[src/rtl/hazard_stall_ctrl_if.sv]
// Purpose: groups the pipeline-side hazard inputs and the buffer control
//          outputs of hazard_stall_ctrl into one bundle.
// Signals:
//   id_rs1, id_rs2, ex_rd          register addresses (REG_AW bits)
//   ex_mem_read, branch_taken      EX-stage status
//   halt_id                        HLT decoded in ID
//   mem_req, mem_ready             MEM-stage access handshake
//   pc_en, *_en, *_flush           PC / buffer load enables and bubble requests
//   halted, mem_err, stall_cycles  status
// Modports: master = pipeline side (drives hazard inputs),
//           slave  = controller side (drives enables/flushes/status).
interface hazard_stall_ctrl_if #(
  parameter int REG_AW = 3
);
  logic [REG_AW-1:0] id_rs1;
  logic [REG_AW-1:0] id_rs2;
  logic [REG_AW-1:0] ex_rd;
  logic              ex_mem_read;
  logic              branch_taken;
  logic              halt_id;
  logic              mem_req;
  logic              mem_ready;
  logic              pc_en;
  logic              ifid_en;
  logic              idex_en;
  logic              exmem_en;
  logic              memwb_en;
  logic              ifid_flush;
  logic              idex_flush;
  logic              exmem_flush;
  logic              memwb_flush;
  logic              halted;
  logic              mem_err;
  logic [15:0]       stall_cycles;

  modport master (
    output id_rs1, id_rs2, ex_rd, ex_mem_read, branch_taken, halt_id,
           mem_req, mem_ready,
    input  pc_en, ifid_en, idex_en, exmem_en, memwb_en,
           ifid_flush, idex_flush, exmem_flush, memwb_flush,
           halted, mem_err, stall_cycles
  );

  modport slave (
    input  id_rs1, id_rs2, ex_rd, ex_mem_read, branch_taken, halt_id,
           mem_req, mem_ready,
    output pc_en, ifid_en, idex_en, exmem_en, memwb_en,
           ifid_flush, idex_flush, exmem_flush, memwb_flush,
           halted, mem_err, stall_cycles
  );
endinterface

[src/rtl/hazard_stall_ctrl.sv]
// Purpose: hazard / stall sequencer for a 5-stage pipeline. Drives the PC
//          enable and the IF/ID, ID/EX, EX/MEM, MEM/WB buffer enables and
//          flushes for load-use stalls, taken-branch flushes, memory waits
//          (with timeout) and the HLT drain.
// Ports:
//   clk    clock, all state updates on posedge
//   reset  synchronous active-low reset
//   bus    hazard_stall_ctrl_if.slave (hazard inputs in, controls/status out)
//
// State table:
//   ST_RUN      | normal issue; load-use / branch / halt handling
//   ST_MEM_WAIT | pipeline frozen waiting on mem_ready; returns to RUN or DRAIN
//   ST_DRAIN    | fetch stopped, in-flight instructions retire
//   ST_HALTED   | everything frozen; left only through reset
module hazard_stall_ctrl #(
  parameter int REG_AW       = 3,
  parameter int DRAIN_CYCLES = 3,
  parameter int MEM_TIMEOUT  = 255,
  parameter int TO_W         = 8
) (
  input logic                clk,
  input logic                reset,
  hazard_stall_ctrl_if.slave bus
);

  localparam int DC_W = (DRAIN_CYCLES > 1) ? $clog2(DRAIN_CYCLES) : 1;
  localparam logic [TO_W-1:0] WAIT_LAST  = TO_W'(MEM_TIMEOUT);
  localparam logic [DC_W-1:0] DRAIN_LAST = DC_W'(DRAIN_CYCLES - 1);

  typedef enum logic [1:0] {
    ST_RUN      = 2'd0,
    ST_MEM_WAIT = 2'd1,
    ST_DRAIN    = 2'd2,
    ST_HALTED   = 2'd3
  } state_t;

  state_t            state_q, state_d;
  logic              ret_drain_q, ret_drain_d;
  logic [TO_W-1:0]   wait_cnt_q, wait_cnt_d;
  logic [DC_W-1:0]   drain_cnt_q, drain_cnt_d;
  logic              mem_err_q, mem_err_d;
  logic [15:0]       stall_q;

  logic [REG_AW-1:0] rs1, rs2, rd;
  logic              mem_stall, load_use;

  logic pc_en, ifid_en, idex_en, exmem_en, memwb_en;
  logic ifid_fl, idex_fl, exmem_fl, memwb_fl;

  assign rs1       = bus.id_rs1;
  assign rs2       = bus.id_rs2;
  assign rd        = bus.ex_rd;
  assign mem_stall = bus.mem_req & ~bus.mem_ready;
  assign load_use  = bus.ex_mem_read & ((rd == rs1) | (rd == rs2));

  always_comb begin
    state_d     = state_q;
    ret_drain_d = ret_drain_q;
    wait_cnt_d  = wait_cnt_q;
    drain_cnt_d = drain_cnt_q;
    mem_err_d   = mem_err_q;
    pc_en       = 1'b1;
    ifid_en     = 1'b1;
    idex_en     = 1'b1;
    exmem_en    = 1'b1;
    memwb_en    = 1'b1;
    ifid_fl     = 1'b0;
    idex_fl     = 1'b0;
    exmem_fl    = 1'b0;
    memwb_fl    = 1'b0;

    case (state_q)
      ST_RUN: begin
        if (mem_stall) begin
          {pc_en, ifid_en, idex_en, exmem_en} = 4'b0000;
          memwb_fl    = 1'b1;
          state_d     = ST_MEM_WAIT;
          wait_cnt_d  = TO_W'(1);
          ret_drain_d = 1'b0;
        end else if (bus.branch_taken) begin
          // halt_id here belongs to a wrong-path instruction and dies with it
          ifid_fl = 1'b1;
          idex_fl = 1'b1;
        end else if (load_use) begin
          // halt_id, if present, is held in ID and seen again next cycle
          pc_en   = 1'b0;
          ifid_en = 1'b0;
          idex_fl = 1'b1;
        end else if (bus.halt_id) begin
          pc_en       = 1'b0;
          ifid_fl     = 1'b1;
          state_d     = ST_DRAIN;
          drain_cnt_d = '0;
        end
      end
      ST_MEM_WAIT: begin
        if (bus.mem_ready) begin
          if (ret_drain_q) begin
            pc_en   = 1'b0;
            ifid_fl = 1'b1;
          end
          state_d = ret_drain_q ? ST_DRAIN : ST_RUN;
        end else begin
          {pc_en, ifid_en, idex_en, exmem_en} = 4'b0000;
          memwb_fl = 1'b1;
          if (wait_cnt_q == WAIT_LAST) begin
            state_d   = ST_HALTED;
            mem_err_d = 1'b1;
          end else begin
            wait_cnt_d = wait_cnt_q + 1'b1;
          end
        end
      end
      ST_DRAIN: begin
        if (mem_stall) begin
          {pc_en, ifid_en, idex_en, exmem_en} = 4'b0000;
          memwb_fl    = 1'b1;
          state_d     = ST_MEM_WAIT;
          wait_cnt_d  = TO_W'(1);
          ret_drain_d = 1'b1;
        end else begin
          pc_en   = 1'b0;
          ifid_fl = 1'b1;
          if (drain_cnt_q == DRAIN_LAST) begin
            state_d = ST_HALTED;
          end else begin
            drain_cnt_d = drain_cnt_q + 1'b1;
          end
        end
      end
      ST_HALTED: begin
        {pc_en, ifid_en, idex_en, exmem_en, memwb_en} = 5'b00000;
      end
      default: state_d = ST_RUN;
    endcase

    if (!reset) begin
      {pc_en, ifid_en, idex_en, exmem_en, memwb_en} = 5'b00000;
      {ifid_fl, idex_fl, exmem_fl, memwb_fl}        = 4'b1111;
    end
  end

  always_ff @(posedge clk) begin
    if (!reset) begin
      state_q     <= ST_RUN;
      ret_drain_q <= 1'b0;
      wait_cnt_q  <= '0;
      drain_cnt_q <= '0;
      mem_err_q   <= 1'b0;
      stall_q     <= '0;
    end else begin
      state_q     <= state_d;
      ret_drain_q <= ret_drain_d;
      wait_cnt_q  <= wait_cnt_d;
      drain_cnt_q <= drain_cnt_d;
      mem_err_q   <= mem_err_d;
      if (!pc_en && state_q != ST_HALTED && stall_q != 16'hFFFF) begin
        stall_q <= stall_q + 16'd1;
      end
    end
  end

  // A flushed buffer is never also loaded, so each en is masked by its flush.
  assign bus.pc_en        = pc_en;
  assign bus.ifid_en      = ifid_en  & ~ifid_fl;
  assign bus.idex_en      = idex_en  & ~idex_fl;
  assign bus.exmem_en     = exmem_en & ~exmem_fl;
  assign bus.memwb_en     = memwb_en & ~memwb_fl;
  assign bus.ifid_flush   = ifid_fl;
  assign bus.idex_flush   = idex_fl;
  assign bus.exmem_flush  = exmem_fl;
  assign bus.memwb_flush  = memwb_fl;
  assign bus.halted       = reset & (state_q == ST_HALTED);
  assign bus.mem_err      = mem_err_q;
  assign bus.stall_cycles = stall_q;

endmodule
[src/flat_wrapper.sv]
// flat-port wrapper written by rule: the top's interface ports become plain ports
module hazard_stall_ctrl_flat 
#(
  parameter int REG_AW       = 3,
  parameter int DRAIN_CYCLES = 3,
  parameter int MEM_TIMEOUT  = 255,
  parameter int TO_W         = 8
)
  (clk, reset, bus_id_rs1, bus_id_rs2, bus_ex_rd, bus_ex_mem_read, bus_branch_taken, bus_halt_id, bus_mem_req, bus_mem_ready, bus_pc_en, bus_ifid_en, bus_idex_en, bus_exmem_en, bus_memwb_en, bus_ifid_flush, bus_idex_flush, bus_exmem_flush, bus_memwb_flush, bus_halted, bus_mem_err, bus_stall_cycles);
  hazard_stall_ctrl_if #(.REG_AW(REG_AW)) bus_i ();
  input logic clk;
  input logic reset;
  input wire logic [$bits(bus_i.id_rs1)-1:0] bus_id_rs1;
  input wire logic [$bits(bus_i.id_rs2)-1:0] bus_id_rs2;
  input wire logic [$bits(bus_i.ex_rd)-1:0] bus_ex_rd;
  input wire logic [$bits(bus_i.ex_mem_read)-1:0] bus_ex_mem_read;
  input wire logic [$bits(bus_i.branch_taken)-1:0] bus_branch_taken;
  input wire logic [$bits(bus_i.halt_id)-1:0] bus_halt_id;
  input wire logic [$bits(bus_i.mem_req)-1:0] bus_mem_req;
  input wire logic [$bits(bus_i.mem_ready)-1:0] bus_mem_ready;
  output wire logic [$bits(bus_i.pc_en)-1:0] bus_pc_en;
  output wire logic [$bits(bus_i.ifid_en)-1:0] bus_ifid_en;
  output wire logic [$bits(bus_i.idex_en)-1:0] bus_idex_en;
  output wire logic [$bits(bus_i.exmem_en)-1:0] bus_exmem_en;
  output wire logic [$bits(bus_i.memwb_en)-1:0] bus_memwb_en;
  output wire logic [$bits(bus_i.ifid_flush)-1:0] bus_ifid_flush;
  output wire logic [$bits(bus_i.idex_flush)-1:0] bus_idex_flush;
  output wire logic [$bits(bus_i.exmem_flush)-1:0] bus_exmem_flush;
  output wire logic [$bits(bus_i.memwb_flush)-1:0] bus_memwb_flush;
  output wire logic [$bits(bus_i.halted)-1:0] bus_halted;
  output wire logic [$bits(bus_i.mem_err)-1:0] bus_mem_err;
  output wire logic [$bits(bus_i.stall_cycles)-1:0] bus_stall_cycles;
  assign bus_i.id_rs1 = bus_id_rs1;
  assign bus_i.id_rs2 = bus_id_rs2;
  assign bus_i.ex_rd = bus_ex_rd;
  assign bus_i.ex_mem_read = bus_ex_mem_read;
  assign bus_i.branch_taken = bus_branch_taken;
  assign bus_i.halt_id = bus_halt_id;
  assign bus_i.mem_req = bus_mem_req;
  assign bus_i.mem_ready = bus_mem_ready;
  assign bus_pc_en = bus_i.pc_en;
  assign bus_ifid_en = bus_i.ifid_en;
  assign bus_idex_en = bus_i.idex_en;
  assign bus_exmem_en = bus_i.exmem_en;
  assign bus_memwb_en = bus_i.memwb_en;
  assign bus_ifid_flush = bus_i.ifid_flush;
  assign bus_idex_flush = bus_i.idex_flush;
  assign bus_exmem_flush = bus_i.exmem_flush;
  assign bus_memwb_flush = bus_i.memwb_flush;
  assign bus_halted = bus_i.halted;
  assign bus_mem_err = bus_i.mem_err;
  assign bus_stall_cycles = bus_i.stall_cycles;
  hazard_stall_ctrl #(.REG_AW(REG_AW), .DRAIN_CYCLES(DRAIN_CYCLES), .MEM_TIMEOUT(MEM_TIMEOUT), .TO_W(TO_W)) u_core (.clk(clk), .reset(reset), .bus(bus_i));
endmodule
[config.mk]
export PLATFORM = ihp-sg13g2
export DESIGN_NAME = hazard_stall_ctrl_flat
export DESIGN_NICKNAME = d
export VERILOG_FILES = /design/src/rtl/hazard_stall_ctrl_if.sv /design/src/rtl/hazard_stall_ctrl.sv /design/src/flat_wrapper.sv
export SDC_FILE = /design/constraint.sdc
export NUM_CORES = 1
export LEC_CHECK = 0
export ABC_AREA = 0
export ABC_CLOCK_PERIOD_IN_PS = 2880
export BUFFER_PORTS_ARGS = -buffer_cell sg13g2_buf_2
export CAP_MARGIN = 20
export CORE_MARGIN = 20
export CORE_UTILIZATION = 61
export DETAILED_ROUTE_END_ITERATION = 7
export GPL_TIMING_DRIVEN = 0
export MAX_ROUTING_LAYER = Metal4
export PLACE_DENSITY = 0.87
export SYNTH_ARGS = -nofsm -noshare
export SYNTH_HDL_FRONTEND = slang
export SYNTH_SLANG_ARGS = --single-unit
[constraint.sdc]
create_clock -name clk -period 2.88 [get_ports clk]
set_input_delay 0.576 -clock clk [delete_from_list [all_inputs] [get_ports clk]]
set_output_delay 0.576 -clock clk [all_outputs]
set_load 0.01 [all_outputs]
[ihp-sg13g2_excerpts/config.mk]
# Some lines of ihp-sg13g2/config.mk
# A value set with ?= is a default, which the design's own settings replace.
export DONT_USE_CELLS += \
sg13g2_lgcp_1 \
sg13g2_sighold \
sg13g2_slgcp_1 \
sg13g2_dfrbp_2
export IO_PLACER_V ?= Metal2
export IO_PLACER_H ?= Metal3
export MIN_ROUTING_LAYER    ?= Metal2
export MAX_ROUTING_LAYER    ?= Metal5
[ihp-sg13g2_excerpts/tech.lef]
# Some lines of ihp-sg13g2/lef/sg13g2_tech.lef
LAYER Metal1
  TYPE ROUTING ;
  DIRECTION HORIZONTAL ;
  PITCH 0.42 ;
  WIDTH 0.16 ;
END Metal1
LAYER Metal2
  TYPE ROUTING ;
  DIRECTION VERTICAL ;
  PITCH 0.48 ;
  WIDTH 0.20 ;
END Metal2
LAYER Metal3
  TYPE ROUTING ;
  DIRECTION HORIZONTAL ;
  PITCH 0.42 ;
  WIDTH 0.20 ;
END Metal3
LAYER Metal4
  TYPE ROUTING ;
  DIRECTION VERTICAL ;
  PITCH 0.48 ;
  WIDTH 0.20 ;
END Metal4
LAYER Metal5
  TYPE ROUTING ;
  DIRECTION HORIZONTAL ;
  PITCH 0.42 ;
  WIDTH 0.20 ;
END Metal5
# Some lines of ihp-sg13g2/lef/sg13g2_stdcell.lef
SITE CoreSite
  CLASS CORE ;
  SIZE 0.48 BY 3.78 ;
END CoreSite
[ihp-sg13g2_excerpts/setRC.tcl]
# Some lines of ihp-sg13g2/setRC.tcl
# kohm/um and pF/um, for estimates until the routed wires are extracted.
set_layer_rc -layer Metal2 -resistance 2.53519E-03 -capacitance 1.69121E-04
set_layer_rc -layer Metal3 -resistance 1.54329E-03 -capacitance 1.82832E-04
set_layer_rc -layer Metal4 -resistance 6.31424E-04 -capacitance 1.66454E-04
set_layer_rc -layer Metal5 -resistance 6.84051E-04 -capacitance 8.57431E-05
set_wire_rc -signal -resistance 2.07259E-03 -capacitance 1.73072E-04
set_wire_rc -clock -resistance 2.48603E-03 -capacitance 1.44812E-04
[ihp-sg13g2_excerpts/cells.lib]
/* Excerpt of the cell library that the flow read, with its values unchanged. Cells: for some kinds
   of gate, the type with the most total area after synthesis of run 1. Some cells of the worst
   setup path after layout of run 1 are included. Some of that path's arcs have their delay table,
   with only the index points near the path's slews and loads. Of an arc's conditions, only those
   that set its delay on the path are kept. Everything else is left out. */
/* ihp-sg13g2/lib/sg13g2_stdcell_typ_1p20V_25C.lib */
library (sg13g2_stdcell_typ_1p20V_25C) {
  delay_model : table_lookup;
  capacitive_load_unit (1,pf);
  leakage_power_unit : "1pW";
  time_unit : "1ns";
  voltage_unit : "1V";
  nom_temperature : 25;
  nom_voltage : 1.2;
  operating_conditions (sg13g2_stdcell_typ_1p20V_25C) {
    process : 1;
    temperature : 25;
    voltage : 1.2;
  }
  lu_table_template (TIMING_DELAY_7x7ds1) {
    variable_1 : input_net_transition;
    variable_2 : total_output_net_capacitance;
  }
  cell (sg13g2_a21oi_1) {
    area : 9.072;
    cell_leakage_power : 114.477;
    pin (Y) {
      direction : "output";
      function : "!((A1*A2)+B1)";
    }
    pin (A1) {
      direction : "input";
      capacitance : 0.00301392;
    }
    pin (A2) {
      direction : "input";
      capacitance : 0.00304949;
    }
    pin (B1) {
      direction : "input";
      capacitance : 0.00287829;
    }
  }
  cell (sg13g2_and2_1) {
    area : 9.072;
    cell_leakage_power : 137.61;
    pin (X) {
      direction : "output";
      function : "(A*B)";
    }
    pin (A) {
      direction : "input";
      capacitance : 0.00254256;
    }
    pin (B) {
      direction : "input";
      capacitance : 0.00253612;
    }
  }
  cell (sg13g2_buf_1) {
    area : 7.2576;
    pin (X) {
      direction : "output";
      function : "A";
      timing () {
        related_pin : "A";
        timing_sense : positive_unate;
        timing_type : combinational;
        cell_rise (TIMING_DELAY_7x7ds1) {
          index_1 ("0.0186, 0.0966, 0.174, 0.3294");
          index_2 ("0.001, 0.0234, 0.039, 0.0648, 0.108");
          values ( \
            "0.0497009, 0.115315, 0.158891, 0.230819, 0.350969", \
            "0.0829743, 0.149228, 0.192875, 0.26469, 0.385024", \
            "0.103788, 0.170779, 0.214343, 0.286279, 0.406452", \
            "0.132908, 0.202704, 0.246186, 0.317797, 0.437829" \
          );
        }
      }
    }
    pin (A) {
      direction : "input";
      capacitance : 0.00226339;
    }
  }
  cell (sg13g2_buf_2) {
    area : 9.072;
    pin (X) {
      direction : "output";
      function : "A";
      timing () {
        related_pin : "A";
        timing_sense : positive_unate;
        timing_type : combinational;
        cell_rise (TIMING_DELAY_7x7ds1) {
          index_1 ("0.0186, 0.0966, 0.174, 0.3294");
          index_2 ("0.001, 0.0468, 0.078");
          values ( \
            "0.0560683, 0.126202, 0.169967", \
            "0.0935084, 0.164723, 0.20844", \
            "0.117733, 0.190429, 0.234213", \
            "0.152792, 0.229717, 0.272788" \
          );
        }
      }
    }
    pin (A) {
      direction : "input";
      capacitance : 0.00261926;
    }
  }
  cell (sg13g2_buf_4) {
    area : 14.5152;
    pin (X) {
      direction : "output";
      function : "A";
      timing () {
        related_pin : "A";
        timing_sense : positive_unate;
        timing_type : combinational;
        cell_rise (TIMING_DELAY_7x7ds1) {
          index_1 ("0.0186, 0.0966, 0.174");
          index_2 ("0.001, 0.0936");
          values ( \
            "0.0708627, 0.146472", \
            "0.112562, 0.189354", \
            "0.142069, 0.221334" \
          );
        }
      }
    }
    pin (A) {
      direction : "input";
      capacitance : 0.00370215;
    }
  }
  cell (sg13g2_dfrbpq_1) {
    area : 48.9888;
    cell_leakage_power : 510.516;
    pin (Q) {
      direction : "output";
      function : "IQ";
    }
    pin (CLK) {
      direction : "input";
      capacitance : 0.00276968;
    }
    pin (D) {
      direction : "input";
      capacitance : 0.00141962;
    }
    pin (RESET_B) {
      direction : "input";
      capacitance : 0.00508666;
    }
    ff (IQ,IQN) {
      clear : "RESET_B'";
      clocked_on : "CLK";
      next_state : "D";
    }
  }
  cell (sg13g2_mux2_1) {
    area : 18.144;
    cell_leakage_power : 246.339;
    pin (X) {
      direction : "output";
      function : "(!S*A0)+(S*A1)";
    }
    pin (A0) {
      direction : "input";
      capacitance : 0.00278055;
    }
    pin (A1) {
      direction : "input";
      capacitance : 0.00288461;
    }
    pin (S) {
      direction : "input";
      capacitance : 0.00505031;
    }
  }
  cell (sg13g2_nor2_1) {
    area : 7.2576;
    cell_leakage_power : 82.9235;
    pin (Y) {
      direction : "output";
      function : "!(A+B)";
    }
    pin (A) {
      direction : "input";
      capacitance : 0.00304068;
    }
    pin (B) {
      direction : "input";
      capacitance : 0.00291906;
    }
  }
  cell (sg13g2_nor4_1) {
    area : 10.8864;
    pin (Y) {
      direction : "output";
      function : "!(A+B+C+D)";
      timing () {
        related_pin : "A";
        timing_sense : negative_unate;
        timing_type : combinational;
        cell_rise (TIMING_DELAY_7x7ds1) {
          index_1 ("0.0186, 0.0966");
          index_2 ("0.001, 0.0234");
          values ( \
            "0.11587, 0.382602", \
            "0.141161, 0.408673" \
          );
        }
      }
    }
    pin (A) {
      direction : "input";
      capacitance : 0.00298675;
    }
    pin (B) {
      direction : "input";
      capacitance : 0.003003;
    }
    pin (C) {
      direction : "input";
      capacitance : 0.00297233;
    }
    pin (D) {
      direction : "input";
      capacitance : 0.00283259;
    }
  }
  cell (sg13g2_o21ai_1) {
    area : 9.072;
    pin (Y) {
      direction : "output";
      function : "!((A1+A2)*B1)";
      timing () {
        related_pin : "B1";
        timing_sense : negative_unate;
        timing_type : combinational;
        when : "(!A1 * A2)";
        cell_fall (TIMING_DELAY_7x7ds1) {
          index_1 ("0.174, 0.3294");
          index_2 ("0.001, 0.0234, 0.039");
          values ( \
            "0.0623565, 0.198658, 0.268314", \
            "0.0764785, 0.250706, 0.332275" \
          );
        }
      }
    }
    pin (A1) {
      direction : "input";
      capacitance : 0.00337155;
    }
    pin (A2) {
      direction : "input";
      capacitance : 0.0033406;
    }
    pin (B1) {
      direction : "input";
      capacitance : 0.00320963;
    }
  }
}
Use of the excerpt's cells after synthesis of run 1
{ "synth_cells_by_type": {"columns": ["cell", "n", "area_um2"], "rows": [
  ["dfrbpq_1", 30, 1469.7],
  ["mux2_1", 13, 235.9],
  ["nor2_1", 30, 217.7],
  ["and2_1", 19, 172.4],
  ["a21oi_1", 17, 154.2],
  ["o21ai_1", 17, 154.2],
  ["nor4_1", 8, 87.1],
  ["buf_1", 7, 50.8],
  ["buf_4", 3, 43.5],
  ["buf_2", 3, 27.2],
  ["types not in the excerpt (22)", 106, 1122.9],
  ["all cells", 253, 3735.7]
]} }

Slew, load and delay along the final worst setup path of run 1
Extracted parasitics: loads include the wires, and delays are computed at the effective capacitance, not at the whole load.
{ "layout_launch": {"kind": "input -> output", "port_arrival_ns": 0.5760} }
{ "layout_path_arcs": {"columns": ["cell", "pins", "edge_in_out", "input_wire_delay_ns", "in_slew_ns", "fanout", "load_cap_pF", "cell_delay_ns", "out_arrival_ns"], "rows": [
  ["buf_2", "A to X", "rise to rise", 0.0000, 0.0001, 2, 0.0079, 0.0577, 0.6338],
  ["buf_4", "A to X", "rise to rise", 0.0000, 0.0267, 3, 0.0118, 0.0840, 0.7179],
  ["buf_1", "A to X", "rise to rise", 0.0001, 0.0292, 8, 0.0417, 0.1707, 0.8887],
  ["buf_1", "A to X", "rise to rise", 0.0009, 0.1751, 3, 0.0157, 0.1480, 1.0375],
  ["buf_1", "A to X", "rise to rise", 0.0001, 0.0745, 8, 0.0434, 0.1950, 1.2326],
  ["o21ai_1", "B1 to Y", "rise to fall", 0.0006, 0.1815, 2, 0.0098, 0.1172, 1.3505],
  ["nor4_1", "A to Y", "fall to rise", 0.0001, 0.0926, 1, 0.0056, 0.1942, 1.5448],
  ["buf_2", "A to X", "rise to rise", 0.0001, 0.1518, 1, 0.0152, 0.1330, 1.6780]
]} }
{ "layout_capture": {"t_arrival_ns": 1.6782, "required_time_ns": 2.3040, "setup_slack_ns": 0.6258} }

==> metrics.cfg, run 1 <==
[status]
status = completed

[placement]
gp_congestion = 0.7210
dpl.hpwl_mm = 5.762
placement.io_buffers = 41

[yosys]
yosysUniqueCellTypes = 32
synth_top_area_cell = dfrbpq_1
syn_avg_cell_area_sq_um = 14.77
ys_seq_area_share_pct = 39.34
ys_top_cells_by_area = dfrbpq_1 (39%), mux2_1 (6.3%), nor2_1 (5.8%), and2_1 (4.6%), a21oi_1 (4.1%)
ys_warn_count = 1
synth_top_cell_area_share_pct = 39.34
ys_ff_latch = 30
syn_area_sq_mm = 0.003736
synthCells = 253

[drt]
metal2_length_mm = 3.697
drc = 0
drtAntennaViolNets = 0
wl_metal3_mm = 3.535
vias = 1981
routed_via_density = 5.709
wl_metal4_microns = 108
wire_per_inst_microns = 21.16
routed_wl_mm = 7.342
drtPass1Iterations = 4
drtIter0Drc = 134

[worst_setup_path]
worstPathArrival_ns = 1.68
ff2ff_setup_slack_ns = 1.42
cp-start-kind = primary input
path_class = in2out
worstRegToRegCells = 7
endpoint_kind = primary output
crit_fanout = 8
required_ns = 2.30

[power_and_ir_drop]
ir_worst_vdd_mv = 1.372
power.total_mw = 0.9285
p_leak_nw = 91.06
power_density_mw_per_mm2 = 203.9

[cells_and_area]
diodes = 0
nFillCells = 239
final_common_cell = buf_2
area_growth_pct = 21.90
drive_gt1_share_pct = 19.02
final_cell_mix = buf_2 (44), nor2_1 (30), dfrbpq_1 (30), tiehi (30), buf_1 (20)
fin_nets = 363

[die]
die_w_microns = 118.3
floorplan.initialDensity_pct = 66.89
pin_count = 43
core_sq_mm = 0.005585
rows = 19
tap_cells = 0
die_height_microns = 118.3
die_area_sq_mm = 0.01399

[cts]
path_clk_slew_ns = 0.04
clockRootBuffer = buf_4
cts.sinks = 30
hold_buffers = 0
cts_tree = done
cts_resized = 0
h-tree-depth = 3
postCtsSetupBuffers = 0
cts_buffer_depth = 2
clock_latency_ns = 0.21
cts_buffers = 9

[global_route]
grt.overflow.total = 0
grt_max_degree = 9
antenna_found_initial = 0
use_metal3_pct = 12.69
grt_use_metal2_pct = 18.17
busiest_layer = Metal2
use_metal4_pct = 0
grt_pass1_wl_mm = 12.05
grt.total_usage_pct = 10.52
grt_pass1_vias = 2096

[job]
cap_violations = 0

[timing]
finalSetupViolCount = 0
fanout_violations = 0
fin_setup_tns_ns = 0
rsz0062_at_grt = no
fin_crit_ns = 2.254
hold_violations = 0
whs_ns = 0.2949
fmaxAchievable_mhz = 443.6
worstMarginPinSlew_ns = 0.2795
relSlewSlack_pct = 88.85
finalMaxSlewViolations = 0
worst_clock_skew_ns = 0.004356
min_period_over_period_pct = 78.27

[worst_hold_path]
min_path_type = reg2reg
min_delay_path_depth = 2

-- per-stage QoR --
step	util (%)	setup slack (ns)	std cells	instance area (sq um)
floorplan	-	1.035	282	3946
global placement	77.32	0.8308	323	4318
detailed placement	79.01	0.6383	336	4413
CTS	81.55	0.6261	347	4554
global route	81.55	0.5374	347	4554
finish	81.55	0.6258	347	4554
-- cell type report --
cell class	instances	area, sq um	share of cell area, %
Inverter	12	65.32	1.434
Timing Repair Buffer	54	466.3	10.24
Clock inverter	2	10.89	0.2390
Buffer	15	190.5	4.183
Multi-Input combinational cell	195	2003	43.98
Clock buffer	9	130.6	2.869
Tie cell	30	217.7	4.781
Sequential cell	30	1470	32.27
-- flip-flops by register name, indices dropped and copies added (netlist names) --
register                 cells
u_core.ret_drain_q           1
u_core.drain_cnt_q           2
u_core.state_q               2
u_core.bus.stall_cycles     16
u_core.wait_cnt_q            8
u_core.bus.mem_err           1
-- power breakdown --
part	switching [mW]	internal, mW
Clock	0.100	0.116
Combinational	0.0704	0.0542
Sequential	0.00838	0.579
Total	0.179	0.750
-- metal layers --
metal,vias to the layer above,share of wire (%)
Metal4,0,1.5
Metal2,885,50
Metal3,23,48
Metal1,1073,-
Metal5,-,0
-- cell families (layout without fill, tap and decap cells) --
logic type / count (synthesis) / count (layout) / synth area share (%)
AND/OR/NAND/NOR: 133 / 133 / 33.80
AO/OA/AOI/OAI: 43 / 43 / 11.17
flip-flops: 30 / 30 / 39.34
buffers and inverters: 27 / 92 / 6.848
multiplexers: 13 / 13 / 6.314
XOR/XNOR: 6 / 6 / 2.331
other: 1 / 30 / 0.1943
-- cells in the mapped netlist (all sizes together) --
master / n
buf: 15
nand4: 12
a22oi: 5
nand3: 9
and2: 19
a21o: 2
nor3: 10
or3: 2
tiehi: 1
a221oi: 1
nor4: 13
nor2: 31
mux2: 13
xnor2: 6
nor2b: 5
nand2: 15
a21oi: 18
nand2b: 7
nand3b: 3
and4: 3
or2: 4
o21ai: 17
dfrbpq: 30
inv: 12
-- final timing paths --
| check | start | to |
|---|---|---|
| worst max-delay path | reset | bus_ifid_en |
| worst min-delay path | u_core.bus.mem_err | u_core.bus.mem_err |
| worst max register to register | u_core.bus.stall_cycles[1] | u_core.bus.stall_cycles[2] |
| worst min register to register | u_core.bus.mem_err | u_core.bus.mem_err |
-- critical path: stages --
cell,delay [ns]
buf_2,0.06
buf_4,0.08
buf_1,0.17
buf_1,0.15
buf_1,0.20
o21ai_1,0.12
nor4_1,0.19
buf_2,0.13
Note: power is estimated with default switching activity, not from simulation.
==> run 2: changes to the inputs <==
ABC_CLOCK_PERIOD_IN_PS = 2000   (was 2880)
CORE_UTILIZATION = 51   (was 61)
PLACE_DENSITY = 0.78   (was 0.87)
clock period = 2 ns   (was 2.88 ns; I/O delays follow)
==> run 2 against run 1 <==
Sequential power up 44%; clock skew up 0.00095 ns; utilization down 14 points; highest routed layer unchanged; critical path depth unchanged; non-clock buffer count unchanged; total power up 44%; sequential cell count unchanged; via count up 1.3%; setup slack worse by 0.51 ns; first-iteration DRC count down 44%; clock power up 44%.
==> metrics.cfg, run 2 (synthesized netlist as in run 1, its figures left out) <==
[worst_setup_path]
crit_chain = buf_2, buf_4, buf_1, buf_1, buf_1, o21ai_1, nor4_1, buf_2
crit_family = buffers and inverters
crit_fanout = 8  ; unchanged
slowest_delay_ns = 0.18  ; -0.02 ns
endpoint_kind = primary output
cp_slowest_cell = buf_1
cp_num_buf_inv = 6  ; unchanged
cp-start-kind = primary input
worstPathArrival_ns = 1.49  ; -0.19 ns
path_class = in2out
required_ns = 1.60  ; -0.70 ns
cpMostUsedCell = buf_1

[cts]
cts_tree = done
path_clk_slew_ns = 0.04  ; about the same
cts.sinks = 30  ; unchanged
cts_buffers = 9  ; unchanged
clockRootBuffer = buf_4
h-tree-depth = 3  ; unchanged
clock_latency_ns = 0.22  ; about the same
cts_buffer_depth = 2  ; unchanged

[power_and_ir_drop]
pwr-share-clk_pct = 23.3  ; about the same
p_int_mw = 1.080  ; +44%
power.total_mw = 1.340  ; +44%
p_leak_nw = 156.5  ; +72%
p_comb_share_pct = 13.6  ; +0.2 points
power.share.sequential_pct = 63.1  ; -0.2 points
power_density_mw_per_mm2 = 294.0  ; +44%
swShare_pct = 19.37  ; +0.12 points
p_sw_mw = 0.2596  ; +45%
ir_worst_vdd_mv = 4.006  ; +190%

[drt]
routed_via_density = 5.781  ; +1.3%
vias = 2006  ; +1.3%
drtAntennaViolNets = 0  ; unchanged
wire_per_inst_microns = 21.71  ; +2.6%
drtPass1Iterations = 4  ; unchanged
routed_wl_mm = 7.533  ; +2.6%
drtIter0Drc = 75  ; -44%
drc = 0  ; unchanged

[die]
die_w_microns = 125.6  ; +6.2%
die_height_microns = 125.6  ; +6.2%
tap_cells = 0  ; unchanged
pin_count = 43  ; unchanged
rows = 21  ; +2
die_area_sq_mm = 0.01577  ; +13%
floorplan.initialDensity_pct = 55.39  ; -11 points
core_sq_mm = 0.006744  ; +21%

[timing]
min_period_over_period_pct = 94.38
worst_clock_skew_ns = 0.005309  ; +0.0009529 ns
fin_crit_ns = 1.888
rsz0062_at_grt = no
fanout_violations = 0  ; unchanged
finalMaxSlewViolations = 0  ; unchanged
whs_ns = 0.3186  ; +0.02369 ns
relSlewSlack_pct = 87.35  ; -1.5 points
fmaxAchievable_mhz = 529.8
fin_setup_tns_ns = 0  ; unchanged
hold_violations = 0  ; unchanged
worstMarginPinSlew_ns = 0.3172  ; +0.03772 ns
finalSetupViolCount = 0  ; unchanged

[cells_and_area]
final_cell_mix = buf_2 (46), nor2_1 (30), dfrbpq_1 (30), tiehi (30), and2_1 (19)
final_common_cell = buf_2
fin_nets = 363  ; unchanged
multi_input_area_sq_mm = 0.002003  ; unchanged
nFillCells = 353  ; +48%
area_growth_pct = 22.00  ; about the same
drive_gt1_share_pct = 19.60  ; +0.58 points
largest_reg_flops = 16  ; unchanged
instances_no_fill = 347  ; unchanged
diodes = 0  ; unchanged
seqCellArea_sq_mm = 0.001470  ; unchanged

[status]
status = completed

[global_route]
antenna_found_initial = 0  ; unchanged
grt.overflow.total = 0  ; unchanged
grt_pass1_vias = 2112  ; +0.76%
grt_max_degree = 9  ; unchanged
grt_pass1_wl_mm = 12.29  ; +2.0%
grt.total_usage_pct = 9.629  ; -0.89 points

[job]
cap_violations = 0  ; unchanged

[placement]
dp_cells = 336  ; unchanged
dpl.hpwl_mm = 6.018  ; +4.4%
gp_congestion = 0.7138  ; -1.0%
placement.io_buffers = 41  ; unchanged

[worst_hold_path]
min_path_type = reg2reg

==> run 2: worst register-to-register path: cells and delay by family (launching register included) <==
| kind | cells | stage delay, ns |
|---|---|---|
| buf+inv | 2 | 0.26 |
| simple gates | 4 | 0.80 |
| mux | 1 | 0.14 |
| flops | 1 | 0.23 |
==> run 2: routing by layer <==
metal,GRT usage (%),wire [microns]
Metal2,16.15,3786
Metal3,11.95,3568
Metal5,-,0
Metal4,0.02986,178
==> run 2: timing repair <==
| action | CTS | global route |
|---|---|---|
| endpoints found under the setup margin | 0 | 2 |
| hold buffers | 0 | 0 |
| gates resized for setup | 0 | 2 |
| setup buffers | 0 | 0 |
==> run 2: power groups by stage <==
stage          Combinational (mW)  Clock (mW)  Sequential, mW
6_report                    0.182       0.312           0.846
5_1_grt                     0.201       0.349           0.847
4_1_cts                     0.180       0.320           0.846
3_5_place_dp                0.179           0           0.855
3_3_place_gp                0.168           0           0.854
2_1_floorplan               0.116           0           0.854
==> run 2: per-stage QoR <==
stage          utilization [%]  worst slack, ns  cell area, sq um
3_3_place_gp             64.03           0.2940              4318
4_1_cts                  67.53          0.05359              4554
3_5_place_dp             65.43          0.07637              4413
6_report                 67.58           0.1123              4558
2_1_floorplan                -           0.5072              3946
5_1_grt                  67.58        0.0008742              4558
==> run 2: final cells by class <==
type	count	area share, %
plain buffers	15	4.180
tie cells	30	4.777
repair buffers	54	10.31
flip-flops and latches	30	32.25
clock inverters	2	0.2389
inverters	12	1.433
clock buffers	9	2.866
multi-input cells	195	43.95
==> run 2: path summary, 6_finish.rpt <==
check	end	from	cells after the start	slack, ns
min	u_core.wait_cnt_q[5]	u_core.wait_cnt_q[5]	2	0.32
max	bus_ifid_en	reset	8	0.11
min reg2reg	u_core.wait_cnt_q[5]	u_core.wait_cnt_q[5]	2	0.32
max reg2reg	u_core.bus.stall_cycles[6]	u_core.bus.stall_cycles[1]	7	0.46
==> run 3: changes to the inputs <==
CORE_ASPECT_RATIO = 0.6   (was unset)
REMOVE_ABC_BUFFERS = 1   (was unset)
==> run 3 against run 2 <==
Sequential power about the same; largest cell class unchanged; clock power barely moved; register-to-register slack lost 0.09 ns; maximum frequency grew 1.9%; critical endpoint is now bus_pc_en; first-iteration DRC count grew 110%; worst hold slack got worse by 0.015 ns; cell count down 1.7%; count of clock-buffer cells in the layout stayed put; die area grew 1.4%; critical path type unchanged; total power fell by 0.95%; critical path depth rose by 1; utilization shrank 0.85 points.
==> metrics.cfg, run 3 (synthesized netlist as in run 1, its figures left out) <==
[timing]
fin_setup_tns_ns = 0  ; unchanged
finalSetupViolCount = 0  ; unchanged
worst_clock_skew_ns = 0.005668  ; +0.0003599 ns
worstMarginPinSlew_ns = 0.2722  ; -0.04507 ns
hold_violations = 0  ; unchanged
finalMaxSlewViolations = 0  ; unchanged
relSlewSlack_pct = 89.15  ; +1.8 points
fin_crit_ns = 1.853  ; -0.03446 ns
fanout_violations = 0  ; unchanged
whs_ns = 0.3032  ; -0.01534 ns
fmaxAchievable_mhz = 539.6  ; +1.9%
min_period_over_period_pct = 92.66  ; -1.7 points

[cells_and_area]
diodes = 0  ; unchanged
largest_reg_flops = 16  ; unchanged
instances_no_fill = 341  ; -1.7%
nFillCells = 363  ; +2.8%
final_cell_mix = buf_2 (45), nor2_1 (30), dfrbpq_1 (30), tiehi (30), and2_1 (19)
utilization_pct = 66.73  ; -0.85 points
final_common_cell = buf_2
area_growth_pct = 18.75
fin_nets = 357  ; -1.7%
drive_gt1_share_pct = 18.18  ; -1.4 points

[die]
pin_count = 43  ; unchanged
floorplan.initialDensity_pct = 56.20  ; +0.80 points
core_sq_mm = 0.006648  ; -1.4%
die_height_microns = 106.3  ; -15%
die_w_microns = 150.5  ; +20%
rows = 16  ; -24%
tap_cells = 0  ; unchanged
die_area_sq_mm = 0.01600  ; +1.4%

[drt]
vias = 1955  ; -2.5%
drtPass1Iterations = 4  ; unchanged
drc = 0  ; unchanged
drtIter0Drc = 158  ; +110%
metal2_length_mm = 3.583  ; -5.4%
wire_per_inst_microns = 22.08  ; +1.7%
topRoutingLayerUsed = Metal4
routed_via_density = 5.733  ; -0.83%
routed_wl_mm = 7.530  ; about the same
drtAntennaViolNets = 0  ; unchanged
wl_metal4_microns = 136  ; -24%
wl_metal3_mm = 3.810  ; +6.8%

[global_route]
grt.total_usage_pct = 9.778  ; +0.15 points
grt_pass1_wl_mm = 12.63  ; +2.8%
grt_pass1_vias = 2079  ; -1.6%
antenna_found_initial = 0  ; unchanged
grt_max_degree = 9  ; unchanged
grt.overflow.total = 0  ; unchanged

[job]
cap_violations = 0  ; unchanged

[status]
status = completed

[worst_setup_path]
required_ns = 1.60  ; about the same
crit_chain = buf_2, buf_1, buf_2, inv_1, buf_2, nor2_1, nand4_1, o21ai_1, buf_2
worstRegToRegCells = 8  ; +1
crit_fanout = 8  ; unchanged
path_class = in2out
worstPathArrival_ns = 1.45  ; -0.04 ns
timing.rr.end = u_core.bus.stall_cycles[7]
endpoint_kind = primary output
cpMostUsedCell = buf_2
cp_slowest_cell = buf_2
rr_startpoint = u_core.state_q[1]
slowest_delay_ns = 0.17  ; about the same
ff2ff_setup_slack_ns = 0.37  ; -0.09 ns
cp-start-kind = primary input

[power_and_ir_drop]
power.total_mw = 1.327  ; -0.95%
p_leak_nw = 153.3  ; -2.0%
power_density_mw_per_mm2 = 299.2  ; +1.8%
ir_worst_vdd_mv = 2.897  ; -28%

[cts]
path_clk_slew_ns = 0.03  ; about the same
clockRootBuffer = buf_4
cts.sinks = 30  ; unchanged
hold_buffers = 0  ; unchanged
cts_buffers = 9  ; unchanged
cts_tree = done
clock_latency_ns = 0.22  ; about the same
cts_buffer_depth = 2  ; unchanged
h-tree-depth = 3  ; unchanged

[placement]
dpl.hpwl_mm = 6.132  ; +1.9%
dp_cells = 329  ; -2.1%
gp_congestion = 0.7302  ; +2.3%
placement.io_buffers = 42  ; +2.4%

[worst_hold_path]
min_delay_path_depth = 2  ; unchanged
min_path_type = reg2reg
holdPathEnd = u_core.bus.mem_err
worstHoldStart = u_core.bus.mem_err

-- run 3: cell count changes in the layout (fill, tap and decap cells not counted) --
cell,previous run,this run
buf_2,46,45
buf_16,1,0
buf_8,1,0
buf_4,12,9
-- run 3: worst max path at each step --
| stage | start | slack, ns | to | cells after the start |
|---|---|---|---|---|
| floorplan | reset | 0.40 | u_core.bus.stall_cycles[2] | 5 |
| global placement | reset | -0.16 | u_core.bus.stall_cycles[4] | 6 |
| detailed placement | reset | -0.23 | u_core.bus.stall_cycles[6] | 11 |
| CTS | reset | 0.002 | bus_pc_en | 9 |
| global route | reset | -0.008 | bus_pc_en | 9 |
| finish | reset | 0.15 | bus_pc_en | 9 |
-- run 3: metrics by stage --
step | area [sq um] | setup WS [ns]
after global placement | 4137 | -0.1553
after floorplan | 3756 | 0.3997
after detailed placement | 4282 | -0.2323
after global routing | 4436 | -0.008422
after CTS | 4425 | 0.001980
final | 4436 | 0.1468
-- run 3: critical path: cells and delay by family --
family | cells | cell delay [ns]
AO/OA/AOI/OAI | 1 | 0.08
buffers and inverters | 6 | 0.73
AND/OR/NAND/NOR | 2 | 0.23
-- run 3: metal layers --
layer,vias to the layer above,global-route usage (%)
Metal1,1060,-
Metal2,866,16.06
Metal3,29,12.33
Metal4,0,0.1186
Metal5,-,-
-- run 3: timing repair --
| action | CTS | global route |
|---|---|---|
| pin swaps | 0 | 1 |
| setup buffers | 0 | 1 |
| gates resized for setup | 1 | 2 |
| endpoints found under the setup margin | 3 | 9 |
| gates cloned | 0 | 0 |
-- run 3: power by group --
group / internal [mW] / switching [mW] / total [mW]
clock: 0.167 / 0.145 / 0.312
combinational: 0.0684 / 0.0989 / 0.167
sequential: 0.834 / 0.0133 / 0.848
-- run 3: cell type report --
type / instances / area (sq um) / share of cell area (%)
Clock inverter: 2 / 10.89 / 0.2454
Tie cell: 30 / 217.7 / 4.908
Multi-Input combinational cell: 195 / 2003 / 45.15
Inverter: 12 / 65.32 / 1.472
Clock buffer: 9 / 130.6 / 2.945
Sequential cell: 30 / 1470 / 33.13
Timing Repair Buffer: 63 / 538.9 / 12.15
